**src/rtl/addsub_share_arbiter.sv**
```systemverilog
// Shares one external 4-bit adder/subtractor between two valid/ready requesters.
// One op in flight: IDLE (arbitrate/accept) -> EXEC (drive unit) -> RESP (hold response).
module addsub_share_arbiter #(
  parameter bit RR_EN = 1'b1,
  parameter int CNT_W = 8
) (
  input  logic             clk,
  input  logic             rst,
  input  logic             req0_valid,
  output logic             req0_ready,
  input  logic [3:0]       req0_a,
  input  logic [3:0]       req0_b,
  input  logic             req0_sub,
  input  logic             req1_valid,
  output logic             req1_ready,
  input  logic [3:0]       req1_a,
  input  logic [3:0]       req1_b,
  input  logic             req1_sub,
  output logic             resp0_valid,
  input  logic             resp0_ready,
  output logic [3:0]       resp0_result,
  output logic             resp0_cout,
  output logic             resp1_valid,
  input  logic             resp1_ready,
  output logic [3:0]       resp1_result,
  output logic             resp1_cout,
  output logic [3:0]       op_a,
  output logic [3:0]       op_b,
  output logic             op_sub,
  output logic             op_en,
  input  logic [3:0]       op_result,
  input  logic             op_cout,
  output logic             busy,
  output logic [CNT_W-1:0] cnt0,
  output logic [CNT_W-1:0] cnt1
);

  typedef enum logic [1:0] {IDLE, EXEC, RESP} state_t;

  state_t           r_state, w_next;
  logic [3:0]       r_a, r_b;
  logic             r_sub, r_id, r_last;
  logic [3:0]       r_res0, r_res1;
  logic             r_cout0, r_cout1;
  logic [CNT_W-1:0] r_cnt0, r_cnt1;
  logic             w_grant, w_rdy0, w_rdy1, w_acc, w_resp_hs;

  // Grant is the requester id; with no contention the lone valid one wins.
  always_comb begin
    w_grant = 1'b0;
    if (RR_EN && req0_valid && req1_valid) w_grant = ~r_last;
    else                                   w_grant = ~req0_valid;
    w_rdy0    = (r_state == IDLE) && !rst && req0_valid && !w_grant;
    w_rdy1    = (r_state == IDLE) && !rst && req1_valid &&  w_grant;
    w_acc     = w_rdy0 || w_rdy1;
    w_resp_hs = (r_state == RESP) && (r_id ? resp1_ready : resp0_ready);
  end

  always_comb begin
    w_next = r_state;
    case (r_state)
      IDLE:    if (w_acc) w_next = EXEC;
      EXEC:    w_next = RESP;
      RESP:    if (w_resp_hs) w_next = IDLE;
      default: w_next = IDLE;
    endcase
  end

  always_ff @(posedge clk) begin
    if (rst) begin
      r_state <= IDLE;
      r_a     <= '0;
      r_b     <= '0;
      r_sub   <= 1'b0;
      r_id    <= 1'b0;
      r_last  <= 1'b1;
      r_res0  <= '0;
      r_res1  <= '0;
      r_cout0 <= 1'b0;
      r_cout1 <= 1'b0;
      r_cnt0  <= '0;
      r_cnt1  <= '0;
    end else begin
      r_state <= w_next;
      if (w_acc) begin
        r_a    <= w_grant ? req1_a   : req0_a;
        r_b    <= w_grant ? req1_b   : req0_b;
        r_sub  <= w_grant ? req1_sub : req0_sub;
        r_id   <= w_grant;
        r_last <= w_grant;
      end
      if (r_state == EXEC) begin
        if (r_id) begin
          r_res1  <= op_result;
          r_cout1 <= op_cout;
        end else begin
          r_res0  <= op_result;
          r_cout0 <= op_cout;
        end
      end
      // Completion counters saturate instead of wrapping.
      if (w_resp_hs) begin
        if (!r_id && r_cnt0 != '1) r_cnt0 <= r_cnt0 + 1'b1;
        if ( r_id && r_cnt1 != '1) r_cnt1 <= r_cnt1 + 1'b1;
      end
    end
  end

  assign req0_ready   = w_rdy0;
  assign req1_ready   = w_rdy1;
  assign resp0_valid  = (r_state == RESP) && !r_id;
  assign resp1_valid  = (r_state == RESP) &&  r_id;
  assign resp0_result = r_res0;
  assign resp0_cout   = r_cout0;
  assign resp1_result = r_res1;
  assign resp1_cout   = r_cout1;
  assign op_a         = r_a;
  assign op_b         = r_b;
  assign op_sub       = r_sub;
  assign op_en        = (r_state == EXEC);
  assign busy         = (r_state != IDLE);
  assign cnt0         = r_cnt0;
  assign cnt1         = r_cnt1;

endmodule

```
**config.mk**
```make
export PLATFORM = ihp-sg13g2
export DESIGN_NAME = addsub_share_arbiter
export DESIGN_NICKNAME = d
export VERILOG_FILES = /design/src/rtl/addsub_share_arbiter.sv
export SDC_FILE = /design/constraint.sdc
export NUM_CORES = 1
export LEC_CHECK = 0
export ABC_AREA = 1
export BUFFER_PORTS_ARGS = -buffer_cell sg13g2_buf_2
export CAP_MARGIN = 20
export CORE_MARGIN = 30
export CORE_UTILIZATION = 47
export DETAILED_ROUTE_END_ITERATION = 8
export GPL_TIMING_DRIVEN = 0
export PLACE_DENSITY = 0.78
export SYNTH_ARGS = -nofsm -noshare
export SYNTH_HDL_FRONTEND = slang
export SYNTH_SLANG_ARGS = --single-unit
export TNS_END_PERCENT = 10
```
**constraint.sdc**
```tcl
create_clock -name clk -period 0.89 [get_ports clk]
set_input_delay 0.178 -clock clk [delete_from_list [all_inputs] [get_ports clk]]
set_output_delay 0.178 -clock clk [all_outputs]
set_load 0.03 [all_outputs]
```
**ihp-sg13g2_excerpts/config.mk**
```make
# From ihp-sg13g2/config.mk (excerpt)
# The design's config.mk overrides what is set with ?=.
export DONT_USE_CELLS += \
sg13g2_lgcp_1 \
sg13g2_sighold \
sg13g2_slgcp_1 \
sg13g2_dfrbp_2
export CORE_MARGIN ?= 17.5
export PLACE_DENSITY ?= 0.65
export MIN_ROUTING_LAYER    ?= Metal2
export MAX_ROUTING_LAYER    ?= Metal5
```
**ihp-sg13g2_excerpts/tech.lef**
```lef
# From ihp-sg13g2/lef/sg13g2_tech.lef (excerpt)
LAYER Metal2
  TYPE ROUTING ;
  DIRECTION VERTICAL ;
  PITCH 0.48 ;
  WIDTH 0.20 ;
END Metal2
LAYER Metal3
  TYPE ROUTING ;
  DIRECTION HORIZONTAL ;
  PITCH 0.42 ;
  WIDTH 0.20 ;
END Metal3
LAYER Metal4
  TYPE ROUTING ;
  DIRECTION VERTICAL ;
  PITCH 0.48 ;
  WIDTH 0.20 ;
END Metal4
LAYER Metal5
  TYPE ROUTING ;
  DIRECTION HORIZONTAL ;
  PITCH 0.42 ;
  WIDTH 0.20 ;
END Metal5
# From ihp-sg13g2/lef/sg13g2_stdcell.lef (excerpt)
SITE CoreSite
  CLASS CORE ;
  SIZE 0.48 BY 3.78 ;
END CoreSite
```
**ihp-sg13g2_excerpts/setRC.tcl**
```tcl
# From ihp-sg13g2/setRC.tcl (excerpt)
# Resistance in kohm and capacitance in pF, per um of wire. Final timing uses extracted values instead.
set_layer_rc -layer Metal2 -resistance 2.53519E-03 -capacitance 1.69121E-04
set_layer_rc -layer Metal3 -resistance 1.54329E-03 -capacitance 1.82832E-04
set_layer_rc -layer Metal4 -resistance 6.31424E-04 -capacitance 1.66454E-04
set_layer_rc -layer Metal5 -resistance 6.84051E-04 -capacitance 8.57431E-05
set_wire_rc -signal -resistance 2.07259E-03 -capacitance 1.73072E-04
set_wire_rc -clock -resistance 2.48603E-03 -capacitance 1.44812E-04
```
**ihp-sg13g2_excerpts/cells.lib**
```liberty
/* Parts of the Liberty data used for synthesis and timing (excerpt, values as in the source).
   Cells: for some kinds of gate, the type with the most instances after synthesis (run 1). It also
   covers part of the worst setup path after layout (run 1). Some of that path's arcs have their
   delay table, with only the index points near the path's slews and loads. The other tables are
   samples, cut to their first index points. Everything else is left out. */
/* ihp-sg13g2/lib/sg13g2_stdcell_typ_1p20V_25C.lib */
library (sg13g2_stdcell_typ_1p20V_25C) {
  delay_model : table_lookup;
  capacitive_load_unit (1,pf);
  leakage_power_unit : "1pW";
  time_unit : "1ns";
  voltage_unit : "1V";
  nom_temperature : 25;
  nom_voltage : 1.2;
  operating_conditions (sg13g2_stdcell_typ_1p20V_25C) {
    process : 1;
    temperature : 25;
    voltage : 1.2;
  }
  lu_table_template (TIMING_DELAY_7x7ds1) {
    variable_1 : input_net_transition;
    variable_2 : total_output_net_capacitance;
  }
  power_lut_template (passive_POWER_7x1ds1) {
    variable_1 : input_transition_time;
  }
  cell (sg13g2_a21oi_1) {
    area : 9.072;
    cell_leakage_power : 114.477;
    pin (Y) {
      direction : "output";
      function : "!((A1*A2)+B1)";
    }
    pin (A1) {
      direction : "input";
      capacitance : 0.00301392;
    }
    pin (A2) {
      direction : "input";
      capacitance : 0.00304949;
    }
    pin (B1) {
      direction : "input";
      capacitance : 0.00287829;
    }
  }
  cell (sg13g2_a21oi_2) {
    area : 14.5152;
    pin (Y) {
      direction : "output";
      function : "!((A1*A2)+B1)";
      timing () {
        related_pin : "A1";
        timing_sense : negative_unate;
        timing_type : combinational;
        cell_fall (TIMING_DELAY_7x7ds1) {
          index_1 ("0.0186, 0.0966");
          index_2 ("0.001, 0.0468");
          values ( \
            "0.0360945, 0.133629", \
            "0.0637239, 0.17566" \
          );
        }
      }
    }
    pin (A1) {
      direction : "input";
      capacitance : 0.00581304;
    }
    pin (A2) {
      direction : "input";
      capacitance : 0.00608028;
    }
    pin (B1) {
      direction : "input";
      capacitance : 0.00564011;
    }
  }
  cell (sg13g2_buf_8) {
    area : 23.5872;
    pin (X) {
      direction : "output";
      function : "A";
      timing () {
        related_pin : "A";
        timing_sense : positive_unate;
        timing_type : combinational;
        cell_rise (TIMING_DELAY_7x7ds1) {
          index_1 ("0.0186, 0.0966");
          index_2 ("0.001, 0.1872");
          values ( \
            "0.0558704, 0.128711", \
            "0.0936785, 0.167695" \
          );
        }
      }
    }
    pin (A) {
      direction : "input";
      capacitance : 0.00856578;
    }
  }
  cell (sg13g2_dfrbpq_1) {
    area : 48.9888;
    cell_leakage_power : 510.516;
    pin (Q) {
      direction : "output";
      function : "IQ";
    }
    pin (CLK) {
      direction : "input";
      capacitance : 0.00276968;
      internal_power () {
        rise_power (passive_POWER_7x1ds1) {
          index_1 ("0.0186, 0.0966, 0.174");
          values ( \
            "0.0110468, 0.0106605, 0.0106869" \
          );
        }
      }
    }
    pin (D) {
      direction : "input";
      capacitance : 0.00141962;
    }
    pin (RESET_B) {
      direction : "input";
      capacitance : 0.00508666;
    }
    ff (IQ,IQN) {
      clear : "RESET_B'";
      clocked_on : "CLK";
      next_state : "D";
    }
  }
  cell (sg13g2_dfrbpq_2) {
    area : 50.8032;
    pin (Q) {
      direction : "output";
      function : "IQ";
      timing () {
        related_pin : "CLK";
        timing_sense : non_unate;
        timing_type : rising_edge;
        cell_fall (TIMING_DELAY_7x7ds1) {
          index_1 ("0.0186, 0.0966");
          index_2 ("0.001, 0.0468");
          values ( \
            "0.166796, 0.229169", \
            "0.204373, 0.266674" \
          );
        }
      }
    }
    pin (CLK) {
      direction : "input";
      capacitance : 0.00277906;
    }
    pin (D) {
      direction : "input";
      capacitance : 0.00142328;
    }
    pin (RESET_B) {
      direction : "input";
      capacitance : 0.00513072;
    }
    ff (IQ,IQN) {
      clear : "RESET_B'";
      clocked_on : "CLK";
      next_state : "D";
    }
  }
  cell (sg13g2_inv_1) {
    area : 5.4432;
    cell_leakage_power : 63.0032;
    pin (Y) {
      direction : "output";
      function : "!(A)";
    }
    pin (A) {
      direction : "input";
      capacitance : 0.00286745;
    }
  }
  cell (sg13g2_nor2_2) {
    area : 10.8864;
    pin (Y) {
      direction : "output";
      function : "!(A+B)";
      timing () {
        related_pin : "B";
        timing_sense : negative_unate;
        timing_type : combinational;
        cell_rise (TIMING_DELAY_7x7ds1) {
          index_1 ("0.0186, 0.0966");
          index_2 ("0.001, 0.0234");
          values ( \
            "0.0310609, 0.0993172", \
            "0.0515849, 0.133242" \
          );
        }
      }
    }
    pin (A) {
      direction : "input";
      capacitance : 0.00580332;
    }
    pin (B) {
      direction : "input";
      capacitance : 0.00560432;
    }
  }
}
```
Word level (Yosys, flattened, before mapping):

Cells that the tools add are included.
W data, S select, Z words.

* add/subtract/negate cells: 2
* equal/unequal tests: 6
* multiplexer cells: 8
* bitwise gates (word level): 3
* reduce and logical (&&, ||, !) cells: 22

Operator list (number)
* $add A8 B1 Y8 const B: 2
* $ne A8 B8 Y1 const B: 2
* $logic_and A1 B1 Y1: 11
* $reduce_and A2 Y1: 5
* $mux W4: 2
* $pmux W2 S3: 1
* $mux W2: 2
* $ne A2 B2 Y1 const B: 2
* $logic_not A1 Y1: 3
* $mux W1: 3
* $not A1 Y1: 3
* $eq A2 B1 Y1 const B: 1
* $eq A2 B2 Y1 const B: 1
* $logic_not A2 Y1: 1
* $reduce_bool A2 Y1: 1
* $logic_or A1 B1 Y1: 1

* flip-flop bits (word level): 39
* output and inout port bits: 41
* logic and storage cells: 53

Longest topological paths before layout:

Gate-level depths: netlist (run 1).

* depth in word-level cells: 7
* gate-level depth with buffers: 10

Worst setup path after synthesis (run 1):

No wires, ideal clock.

* path type: register -> register
* from: register r_cnt0[0], in the netlist cnt0[0]
* to: register r_cnt0[2], in the netlist cnt0[2]
* setup time: 0.126 ns
* arrival time: 0.925 ns
* required time: 0.764 ns
* slack: -0.160 ns
* stages on the path, launching flop included: 7
* buffers on the path: 0
* cell sequence: dfrbpq_1 -> nand2_2 -> nor3_2 -> nand4_1 -> nand2_2 -> nand2_1 -> a21oi_2

* longest elaborated chain between the ends: 3

Ends and longest elaborated chain
* start, declared: line 45 `logic [CNT_W-1:0] r_cnt0, r_cnt1;`
* start signal, assigned: line 103 `if (!r_id && r_cnt0 != '1) r_cnt0 <= r_cnt0 + 1'b1;`
* parallel branches: the longest is 3 deep, another holds $add A8 B1 Y8

Several ways; the timed one is not identified.
A chain may end at the register's enable or synchronous reset.

Final worst setup path (run 1):

* from: register r_last
* to: output req1_ready

* longest elaborated chain between the ends: 3

Ends and longest elaborated chain
* start, declared: line 42 `logic r_sub, r_id, r_last;`
* start signal, assigned: line 90 `r_last <= w_grant;`
* $not A1 Y1: line 51 `if (RR_EN && req0_valid && req1_valid) w_grant = ~r_last;`
* $mux W1: line 51
* $logic_and A1 B1 Y1: line 54 `w_rdy1 = (r_state == IDLE) && !rst && req1_valid && w_grant;`
* end, declared: line 15 `output logic req1_ready,`

No other way between the ends.

The excerpt's cells in the synthesized netlist (run 1):

Cells by type
* dfrbpq_1: number 39, total area 1910.6 µm²
* a21oi_1: number 31, total area 281.2 µm²
* inv_1: number 28, total area 152.4 µm²
* nor2_2: number 5, total area 54.4 µm²
* a21oi_2: number 4, total area 58.1 µm²
* other types (18): number 131, total area 1152.1 µm²
* total: number 238, total area 3608.8 µm²

Cell delays on the worst setup path of the routed design (run 1):

Extracted parasitics: loads include the wires, and delays are computed at the effective capacitance, not at the whole load.

* path type: register -> output
* clock arrival at the launching flip-flop: 0.2261 ns

Arcs
* dfrbpq_2: timing arc CLK -> Q, edge in and out rise -> fall, input wire delay 0.0000 ns, input transition 0.0423 ns, fanout 2, output load 0.0143 pF, cell delay 0.1962 ns, arrival at the output 0.4223 ns
* inv_2: timing arc A -> Y, edge in and out fall -> rise, input wire delay 0.0002 ns, input transition 0.0349 ns, fanout 1, output load 0.0083 pF, cell delay 0.0326 ns, arrival at the output 0.4550 ns
* a21oi_2: timing arc A1 -> Y, edge in and out rise -> fall, input wire delay 0.0001 ns, input transition 0.0263 ns, fanout 2, output load 0.0079 pF, cell delay 0.0537 ns, arrival at the output 0.5088 ns
* buf_2: timing arc A -> X, edge in and out fall -> fall, input wire delay 0.0001 ns, input transition 0.0433 ns, fanout 2, output load 0.0149 pF, cell delay 0.0912 ns, arrival at the output 0.6001 ns
* buf_8: timing arc A -> X, edge in and out fall -> fall, input wire delay 0.0002 ns, input transition 0.0354 ns, fanout 2, output load 0.0226 pF, cell delay 0.0786 ns, arrival at the output 0.6789 ns
* buf_16: timing arc A -> X, edge in and out fall -> fall, input wire delay 0.0003 ns, input transition 0.0242 ns, fanout 2, output load 0.0225 pF, cell delay 0.0696 ns, arrival at the output 0.7488 ns
* buf_16: timing arc A -> X, edge in and out fall -> fall, input wire delay 0.0003 ns, input transition 0.0203 ns, fanout 2, output load 0.0164 pF, cell delay 0.0667 ns, arrival at the output 0.8158 ns
* nor2_2: timing arc B -> Y, edge in and out fall -> rise, input wire delay 0.0002 ns, input transition 0.0191 ns, fanout 1, output load 0.0103 pF, cell delay 0.0597 ns, arrival at the output 0.8757 ns
* buf_8: timing arc A -> X, edge in and out rise -> rise, input wire delay 0.0001 ns, input transition 0.0785 ns, fanout 1, output load 0.0382 pF, cell delay 0.0993 ns, arrival at the output 0.9751 ns

* arrival time: 0.9762 ns
* required time: 0.7120 ns
* slack: -0.2642 ns

==> results of run 1 <==
[per-layer routing]
metal,part of all wire (%),up-vias,wire [µm],track usage (%)
Metal4,0.63,0,54,0
Metal3,45,28,3880,9.05
Metal5,0,-,0,0
Metal2,54,784,4640,12.8
Metal1,-,1045,-,-
[where the power goes]
group	total, mW	internal, mW	switching [mW]
combinational	0.721	0.303	0.418
sequential	2.58	2.54	0.0472
clock	0.847	0.437	0.410
[final cells by class]
| type | instances | share of cell area (%) |
|---|---|---|
| multi-input cells | 159 | 29.7 |
| inverters | 33 | 4.00 |
| tie cells | 39 | 5.52 |
| plain buffers | 6 | 1.66 |
| clock buffers | 14 | 3.25 |
| repair buffers | 92 | 18.1 |
| flip-flops and latches | 39 | 37.6 |
| clock inverters | 1 | 0.106 |
[layout by cell type, fill, tap and decap left out]
cell type / Yosys / layout
dfrbpq_1: 39 / 28
nor2b_2: 1 / 2
dfrbpq_2: 0 / 11
buf_2: 3 / 71
nand2_1: 22 / 19
inv_2: 4 / 5
inv_4: 1 / 3
nor2_2: 5 / 10
nor3_1: 12 / 9
inv_1: 28 / 26
nand2b_2: 1 / 1
nor4_2: 0 / 1
nor3_2: 2 / 5
buf_1: 3 / 23
nand4_1: 4 / 4
nor2_1: 25 / 20
tiehi: 1 / 39
a21oi_1: 31 / 29
buf_16: 0 / 2
o21ai_1: 12 / 12
xnor2_1: 4 / 4
nor2b_1: 20 / 19
buf_8: 0 / 5
buf_4: 0 / 11
nand2_2: 4 / 7
nand3_1: 11 / 11
a21oi_2: 4 / 6
[worst max-delay path: cells and delay by family, from the launching register on]
| kind | cells | cell delay, ns |
|---|---|---|
| buf+inv | 6 | 0.44 |
| flops | 1 | 0.20 |
| simple gates | 1 | 0.06 |
| compound gates | 1 | 0.05 |
[path summary, 6_finish.rpt]
check | endpoint | slack [ns] | depth (start not counted)
worst min register to register | resp0_result[1]$_SDFFE_PP0P_ | 0.29 | 2
worst max-delay path | req1_ready | -0.26 | 8
worst max register to register | op_a[1]$_SDFFE_PP0P_ | -0.24 | 10
worst min-delay path | resp1_cout$_SDFFE_PP0P_ | 0.11 | 3
[stage by stage]
step	hold WS [ns]	cell area (µm²)	utilization, %	instances	setup slack [ns]
3_3_place_gp	0.276	4520	59.5	345	-0.186
4_1_cts	0.107	5010	66.0	377	-0.267
3_5_place_dp	0.282	4590	60.5	355	-0.511
6_report	0.113	5130	67.5	383	-0.264
5_1_grt	0.104	5130	67.5	383	-0.319
2_1_floorplan	0.277	3900	-	276	-0.128
[sequential cells by signal, indices dropped and copies added, names as in the netlist]
register      flops
op_b              4
r_last            1
resp0_result      4
r_state           2
cnt1              8
resp0_cout        1
cnt0              8
resp1_cout        1
op_a              4
op_sub            1
r_id              1
resp1_result      4
[what timing repair did]
item / CTS / global route
pin swaps: 7 / 8
setup buffers: 7 / 6
setup endpoints to repair: 36 / 42
gates resized for setup: 35 / 16
[cell families (layout without fill, tap and decap cells)]
kind of cell    Yosys count  count (layout)  synth area share [%]
other cells               1              39                 0.201
simple gates            108             108                  26.1
compound gates           47              47                  12.4
flops                    39              39                  52.9
xor+xnor                  4               4                  1.61
buf+inv                  39             146                  6.69
==> qor.yml, run 1 <==
status: "finished, violations left"
violations: "negative setup slack"
drive_gt1_share_pct: 36.6
n_antenna_cell: 0
grt_max_degree: 9
synth_most_common_cell: "dfrbpq_1"
initial_core_util_pct: 47.5
cts_tree: "built"
ys_dominant_reg_cell: "dfrbpq_1"
portBuffers: 69
route.detailed.drc: 0
die_w_um: 148
taps: 0
gp_congestion: 0.562
cts_root_buffer: "buf_4"
gr-total-overflow: 0
wire_per_inst_um: 22.4
synth_seq_area_share_pct: 52.9
row_count: 23
syn_inst: 238
grt_pass1_wl_mm: 12.7
layout_setup_ws_ns: -0.264
post-route-period-util_pct: 130
cts.sink_count: 39
via_count: 1857
core_area_um2: 7600
grt_use_total_pct: 5.37
max_slew_margin_pct: 89.6
start_kind: "flip-flop"
synth_common_cells: "dfrbpq_1 (39), a21oi_1 (31), inv_1 (28), nor2_1 (25), nand2_1 (22)"
max_stage_delay_ns: 0.20
cts_hold_buf: 0
nNetsFinal: 408
p_per_area_nw_per_um2: 809
worstHoldStart: "op_cout"
min_period_ns: 1.15
drv_fanout: 0
worstSetupPathType: "flip-flop to output port"
skew_ns: 0.00887
max_cap_violations: 0
antenna_found_initial: 0
p_leak_nw: 182
drtAntennaViolNets: 0
synth_cell_types: 23
startpoint: "r_last$_SDFFE_PP1P_"
hp-class: "input port to flip-flop"
drv_slew: 0
cp.required_ns: 0.71
tightest_slew_ns: 0.260
clk_path_buf_depth: 2
first_pass_iters: 4
clk_pin_slew_ns: 0.05
ys_seq_elements: 39
rsz0062_at_grt: "yes"
max_freq_mhz: 866
ir_worst_vdd_mv: 12.2
cp-end-kind: "output port"
ys_top_cells_by_area: "dfrbpq_1 (53%), a21oi_1 (7.8%), nor2_1 (5.0%), nor2b_1 (5.0%), nand2_1 (4.4%)"
wirelength_mm: 8.58
area_growth_syn_to_layout_pct: 42.1
n_fill_cell: 402
clk_latency_ns: 0.23
yosysTopAreaCellShare_pct: 52.9
first_iter_violations: 101
path_cells: "inv_2 > a21oi_2 > buf_2 > buf_8 > buf_16 > buf_16 > nor2_2 > buf_8"
regToRegStartpoint: "r_last$_SDFFE_PP1P_"
io_pins: 70
grt_pass1_vias: 1952
cp_slowest_cell: "dfrbpq_2"
setup_violations: 30
post-dp-hpwl_mm: 6.69
tns_ns: -4.43
syn_area_per_cell_um2: 15.2
ys_warn_count: 1
total_power_mw: 4.15
seqCellArea_um2: 1930
arrival_ns: 0.98
syn_area_um2: 3610
viasPerCell: 4.85
multi_input_area_um2: 1530
h-tree-depth: 3
synth_top_area_cell: "dfrbpq_1"
hold_viol_final: 0
chipHeight_um: 148
cts_buffers: 9
worstPathMaxFanout: 2
design.die.area_um2: 21800
Power figures use the tool's default switching activity.
==> run 2, diff against run 1 <==
--- a/config.mk
+++ b/config.mk
@@ -14,2 +14,3 @@
 export GPL_TIMING_DRIVEN = 0
+export MAX_ROUTING_LAYER = Metal4
 export PLACE_DENSITY = 0.78
--- a/constraint.sdc
+++ b/constraint.sdc
@@ -3,2 +3,2 @@
 set_output_delay 0.178 -clock clk [all_outputs]
-set_load 0.03 [all_outputs]
+set_load 0.01 [all_outputs]
==> run 2 against run 1 <==
Against the previous run:
- the flow still finishes with violations (negative setup slack)
- routed wire length increased by 4.1%
- setup slack improved by 0.032 ns
- clock skew decreased by 0.0032 ns
- combinational power decreased by 8.2%
- power decreased by 0.79%
- die area unchanged
- first-iteration DRC count increased by 5.0%
- clock power increased by 2.7%
- core utilization increased by 2.1 points
- non-clock buffer count increased by 11
- critical path type unchanged
- largest cell class unchanged
- highest routed layer unchanged
==> qor.yml, run 2 (same netlist as run 1, synthesis figures left out) <==
status: "finished, violations left"  # unchanged
violations: "negative setup slack"  # unchanged
p_leak_nw: 179  # was 182 nW
antenna_found_initial: 0  # unchanged
start_kind: "flip-flop"  # unchanged
hp-class: "input port to flip-flop"  # unchanged
worstPathMaxFanout: 2  # unchanged
fin_util_pct: 69.6  # was 67.5%
final_common_cell: "buf_2"  # unchanged
path_cells: "inv_2 > a21oi_2 > buf_2 > buf_8 > buf_16 > buf_16 > nor2_2 > buf_2"  # was inv_2 > a21oi_2 > buf_2 > buf_8 > buf_16 > buf_16 > nor2_2 > buf_8
cp_slowest_cell: "dfrbpq_2"  # unchanged
drtAntennaViolNets: 0  # unchanged
cts_root_buffer: "buf_4"  # unchanged
max_cap_violations: 0  # unchanged
final_cell_mix: "buf_2 (79), tiehi (39), buf_1 (29)"  # was buf_2 (71), tiehi (39), a21oi_1 (29)
post_dp_cell_area_um2: 4590  # about the same
row_count: 23  # unchanged
core_area_um2: 7600  # unchanged
rsz0062_at_grt: "yes"  # unchanged
clk_pin_slew_ns: 0.04  # was 0.05 ns
taps: 0  # unchanged
post-dp-hpwl_mm: 6.65  # was 6.69 mm
min_period_ns: 1.12  # was 1.15 ns
first_pass_iters: 4  # unchanged
grt_max_degree: 9  # unchanged
clk_path_buf_depth: 2  # unchanged
max_freq_mhz: 891  # was 866 MHz
drv_fanout: 0  # unchanged
wire_per_inst_um: 22.6  # was 22.4 µm
via_count: 1927  # was 1857
initial_core_util_pct: 47.5  # unchanged
wl_metal3_mm: 3.98  # was 3.88 mm
gr-total-overflow: 0  # unchanged
post-route-period-util_pct: 126  # was 130%
grt_use_total_pct: 7.59  # was 5.37%
grt_pass1_wl_mm: 13.0  # was 12.7 mm
cts_buffers: 9  # unchanged
n_antenna_cell: 0  # unchanged
chipHeight_um: 148  # unchanged
cts_hold_buf: 0  # unchanged
first_iter_violations: 106  # was 101
tns_ns: -3.80  # was -4.43 ns
grt_pass1_vias: 1992  # was 1952
gp_congestion: 0.709  # was 0.562
arrival_ns: 0.94  # was 0.98 ns
h-tree-depth: 3  # unchanged
design.die.area_um2: 21800  # unchanged
r2r_setup_slack_ns: -0.23  # was -0.24 ns
cts_tree: "built"  # unchanged
max_stage_delay_ns: 0.19  # was 0.20 ns
drv_slew: 0  # unchanged
drive_gt1_share_pct: 39.7  # was 36.6%
critPathBufInv: 6  # unchanged
postLayoutCellArea_um2: 5290  # was 5130 µm²
cp-end-kind: "output port"  # unchanged
ir_worst_vdd_mv: 6.80  # was 12.2 mV
route.detailed.drc: 0  # unchanged
wirelength_metal2_mm: 4.86  # was 4.64 mm
clk_latency_ns: 0.23  # about the same
p_per_area_nw_per_um2: 779  # was 809 nW/µm²
setup_violations: 31  # was 30
max_slew_margin_pct: 91.1  # was 89.6%
cp.required_ns: 0.71  # about the same
path_delay_family: "buffers and inverters"  # unchanged
skew_ns: 0.00568  # was 0.00887 ns
worstSetupPathType: "flip-flop to output port"  # unchanged
wirelength_mm: 8.93  # was 8.58 mm
route.metal4.wl_um: 90  # was 54 µm
area_growth_syn_to_layout_pct: 46.5  # was 42.1%
layout_setup_ws_ns: -0.232  # was -0.264 ns
tightest_slew_ns: 0.224  # was 0.260 ns
cts.sink_count: 39  # unchanged
nNetsFinal: 419  # was 408
top_layer_used: "Metal4"  # unchanged
hold_viol_final: 0  # unchanged
viasPerCell: 4.88  # was 4.85
io_pins: 70  # unchanged
portBuffers: 69  # unchanged
die_w_um: 148  # unchanged
[run 2: cell types whose count changed in the layout (fill, tap and decap cells not counted), sizes merged]
| cell | before | now |
|---|---|---|
| buf | 112 | 124 |
[run 2: metrics by stage]
step / setup slack, ns / instances / hold WS, ns / power, mW
finish: -0.232 / 395 / 0.118 / 4.12
global route: -0.304 / 395 / 0.102 / 4.29
CTS: -0.225 / 387 / 0.113 / 4.10
detailed placement: -0.551 / 355 / 0.284 / 3.10
global placement: -0.194 / 345 / 0.276 / 3.07
floorplan: -0.0764 / 276 / 0.277 / 2.87
[run 2: what timing repair did]
action                     CTS  global route
setup buffers               16             9
gates resized for setup     45            21
setup endpoints to repair   38            42
gates cloned                 0             0
pin swaps                   11            10
[run 2: final timing paths]
path                                      from                            to  depth (start not counted)
setup reg to reg           r_last$_SDFFE_PP1P_          op_b[1]$_SDFFE_PP0P_                         11
setup / recovery           r_last$_SDFFE_PP1P_                    req1_ready                          8
hold reg to reg   resp0_result[1]$_SDFFE_PP0P_  resp0_result[1]$_SDFFE_PP0P_                          2
hold / removal                         op_cout       resp1_cout$_SDFFE_PP0P_                          3
[run 2: final cells by class]
type / count / area, µm²
buffer: 6 / 85.3
clock buffer: 15 / 174
clock inverter: 1 / 5.44
fill: 376 / 2310
inverter: 33 / 214
multi-input combinational: 159 / 1570
sequential: 39 / 1930
tie: 39 / 283
timing repair buffer: 103 / 1020
[run 2: worst register-to-register path, delay by kind of cell, from the launching register on]
kind	cells	stage delay (ns)
buffers and inverters	7	0.49
flip-flops	1	0.19
AO/OA/AOI/OAI	2	0.11
AND/OR/NAND/NOR	2	0.19
[run 2: metal layers]
metal,GRT usage (%),up-vias
Metal1,-,1073
Metal2,13.0,828
Metal3,9.29,26
Metal4,0,0
Metal5,-,-
[run 2: report_power, final]
part           total (mW)  switching, mW  internal (mW)
combinational       0.662          0.341          0.321
clock               0.870          0.420          0.450
sequential           2.58         0.0496           2.54
total                4.12          0.811           3.31
==> run 3, diff against run 2 <==
- CORE_UTILIZATION: 47 -> 40
- GPL_TIMING_DRIVEN: 0 -> 1
- PLACE_DENSITY: 0.78 -> 0.68
==> run 3 against run 2 <==
Against the previous run:
- the flow still finishes with violations (negative setup slack)
- flip-flop and latch count unchanged
- routed wire length down 3.7%
- cell count up 6.1%
- die area up 10%
- register-to-register slack better by 0.14 ns
- maximum frequency up 3.4%
- sequential power about the same
- critical endpoint is now req0_ready
- largest cell class unchanged
- highest routed layer unchanged
==> qor.yml, run 3 (same netlist as run 1, synthesis figures left out) <==
h-tree-depth: 3  # unchanged
min_period_ns: 1.09  # was 1.12 ns
nNetsFinal: 444  # was 419
start_kind: "flip-flop"  # unchanged
rsz0062_at_grt: "yes"  # unchanged
clk_path_buf_depth: 2  # unchanged
drv_fanout: 0  # unchanged
grt_max_degree: 9  # unchanged
drive_gt1_share_pct: 33.7  # was 39.7%
total_power_mw: 4.05  # was 4.12 mW
cp-end-kind: "output port"  # unchanged
cts_buffers: 9  # unchanged
violations: "negative setup slack"  # unchanged
path_cells: "inv_2 > a21oi_2 > nand4_1 > buf_1 > inv_2 > buf_8"  # was inv_2 > a21oi_2 > buf_2 > buf_8 > buf_16 > buf_16 > nor2_2 > buf_2
clk_pin_slew_ns: 0.04  # about the same
skew_ns: 0.00624  # was 0.00568 ns
worstPathMaxFanout: 2  # unchanged
worstSetupPathType: "flip-flop to output port"  # unchanged
cts.sink_count: 39  # unchanged
first_iter_violations: 111  # was 106
route.detailed.drc: 0  # unchanged
path_delay_family: "buffers and inverters"  # unchanged
max_stage_delay_ns: 0.19  # about the same
first_pass_iters: 4  # unchanged
power_frac_clock_pct: 20.8  # was 21.1%
status: "finished, violations left"  # unchanged
core_area_um2: 8940  # was 7600 µm²
portBuffers: 69  # unchanged
n_antenna_cell: 0  # unchanged
viasPerCell: 4.72  # was 4.88
antenna_found_initial: 0  # unchanged
tightest_slew_ns: 0.186  # was 0.224 ns
final_cell_mix: "buf_2 (75), buf_1 (57), tiehi (39)"  # was buf_2 (79), tiehi (39), buf_1 (29)
tns_ns: -1.64  # was -3.80 ns
drtAntennaViolNets: 0  # unchanged
clk_latency_ns: 0.23  # about the same
p_per_area_nw_per_um2: 759  # was 779 nW/µm²
row_count: 25  # was 23
drv_slew: 0  # unchanged
area_growth_syn_to_layout_pct: 47.9  # was 46.5%
grt_pass1_wl_mm: 13.0  # about the same
final_common_cell: "buf_2"  # unchanged
p_leak_nw: 247  # was 179 nW
arrival_ns: 0.91  # was 0.94 ns
hold_viol_final: 0  # unchanged
chipHeight_um: 155  # was 148 µm
hold_ws_ns: 0.121  # was 0.118 ns
internal_power_mw: 3.28  # was 3.31 mW
setup_violations: 28  # was 31
critPathBufInv: 4  # was 6
cts_root_buffer: "buf_4"  # unchanged
wirelength_mm: 8.61  # was 8.93 mm
gr-total-overflow: 0  # unchanged
grt_use_total_pct: 6.83  # was 7.59%
grt_pass1_vias: 2044  # was 1992
max_freq_mhz: 921  # was 891 MHz
combPwrFrac_pct: 15.7  # was 16.1%
crit_top_cell: "inv_2"
io_pins: 70  # unchanged
hp-class: "input port to flip-flop"  # unchanged
seq_power_share_pct: 63.5  # was 62.8%
design.die.area_um2: 24000  # was 21800 µm²
cp.required_ns: 0.71  # about the same
cp_slowest_cell: "dfrbpq_2"  # unchanged
ir_worst_vdd_mv: 5.93  # was 6.80 mV
via_count: 1979  # was 1927
die_w_um: 155  # was 148 µm
taps: 0  # unchanged
gp_congestion: 0.662  # was 0.709
p_switching_mw: 0.772  # was 0.811 mW
max_slew_margin_pct: 92.6  # was 91.1%
layout_setup_ws_ns: -0.195  # was -0.232 ns
initial_core_util_pct: 40.4  # was 47.5%
cts_tree: "built"  # unchanged
swShare_pct: 19.1  # was 19.7%
wire_per_inst_um: 20.5  # was 22.6 µm
post-route-period-util_pct: 122  # was 126%
max_cap_violations: 0  # unchanged
post-dp-hpwl_mm: 7.00  # was 6.65 mm
cts_hold_buf: 0  # unchanged
## run 3: through the flow
stage          utilization, %  std cells  worst slack [ns]  area, µm²
2_1_floorplan               -        276           -0.0764       3890
3_3_place_gp             55.0        396            -0.105       4920
3_5_place_dp             55.0        396            -0.126       4920
4_1_cts                  58.5        416            -0.181       5230
5_1_grt                  59.7        419            -0.267       5340
6_report                 59.7        419            -0.195       5340
## run 3: path summary, 6_finish.rpt
| check | from | end | slack [ns] | depth (start not counted) |
|---|---|---|---|---|
| max | r_last$_SDFFE_PP1P_ | req0_ready | -0.20 | 6 |
| min reg2reg | resp0_cout$_SDFFE_PP0P_ | resp0_cout$_SDFFE_PP0P_ | 0.29 | 2 |
| max reg2reg | r_last$_SDFFE_PP1P_ | op_a[1]$_SDFFE_PP0P_ | -0.09 | 9 |
| min | op_result[1] | resp1_result[1]$_SDFFE_PP0P_ | 0.12 | 3 |
## run 3: worst reg2reg max path, stage by stage (launching register included)
cell and delay (ns):
dfrbpq_2 0.19, inv_2 0.03, a21oi_2 0.07, nand4_1 0.15, buf_1 0.11, nand2_2 0.07
inv_4 0.04, buf_1 0.07, nor2b_1 0.07, nor3_2 0.05
## run 3: final cells by class
type                       count  area, µm²
inverter                      33        207
clock inverter                 1       5.44
clock buffer                  14        167
sequential                    39       1920
multi-input combinational    159       1550
fill                         536       3600
timing repair buffer         134       1200
tie                           39        283
## run 3: timing repair
item,4_1_cts,5_1_grt
setup buffers,5,3
setup endpoints to repair,31,43
pin swaps,7,11
gates resized for setup,22,16
## run 3: power groups by stage
stage	logic, mW	registers (mW)	clock network, mW
after floorplan	0.250	2.62	0
after global placement	0.542	2.60	0
after detailed placement	0.550	2.60	0
after CTS	0.592	2.57	0.874
after global routing	0.705	2.58	0.945
final	0.635	2.57	0.841
## run 3: routing by layer
layer	vias to the layer above	routed length, µm	global-route usage, %	share of wire [%]
Metal1	1120	-	-	-
Metal2	846	4710	12.0	55
Metal3	13	3840	8.14	45
Metal4	0	59	0	0.69
Metal5	-	0	-	0
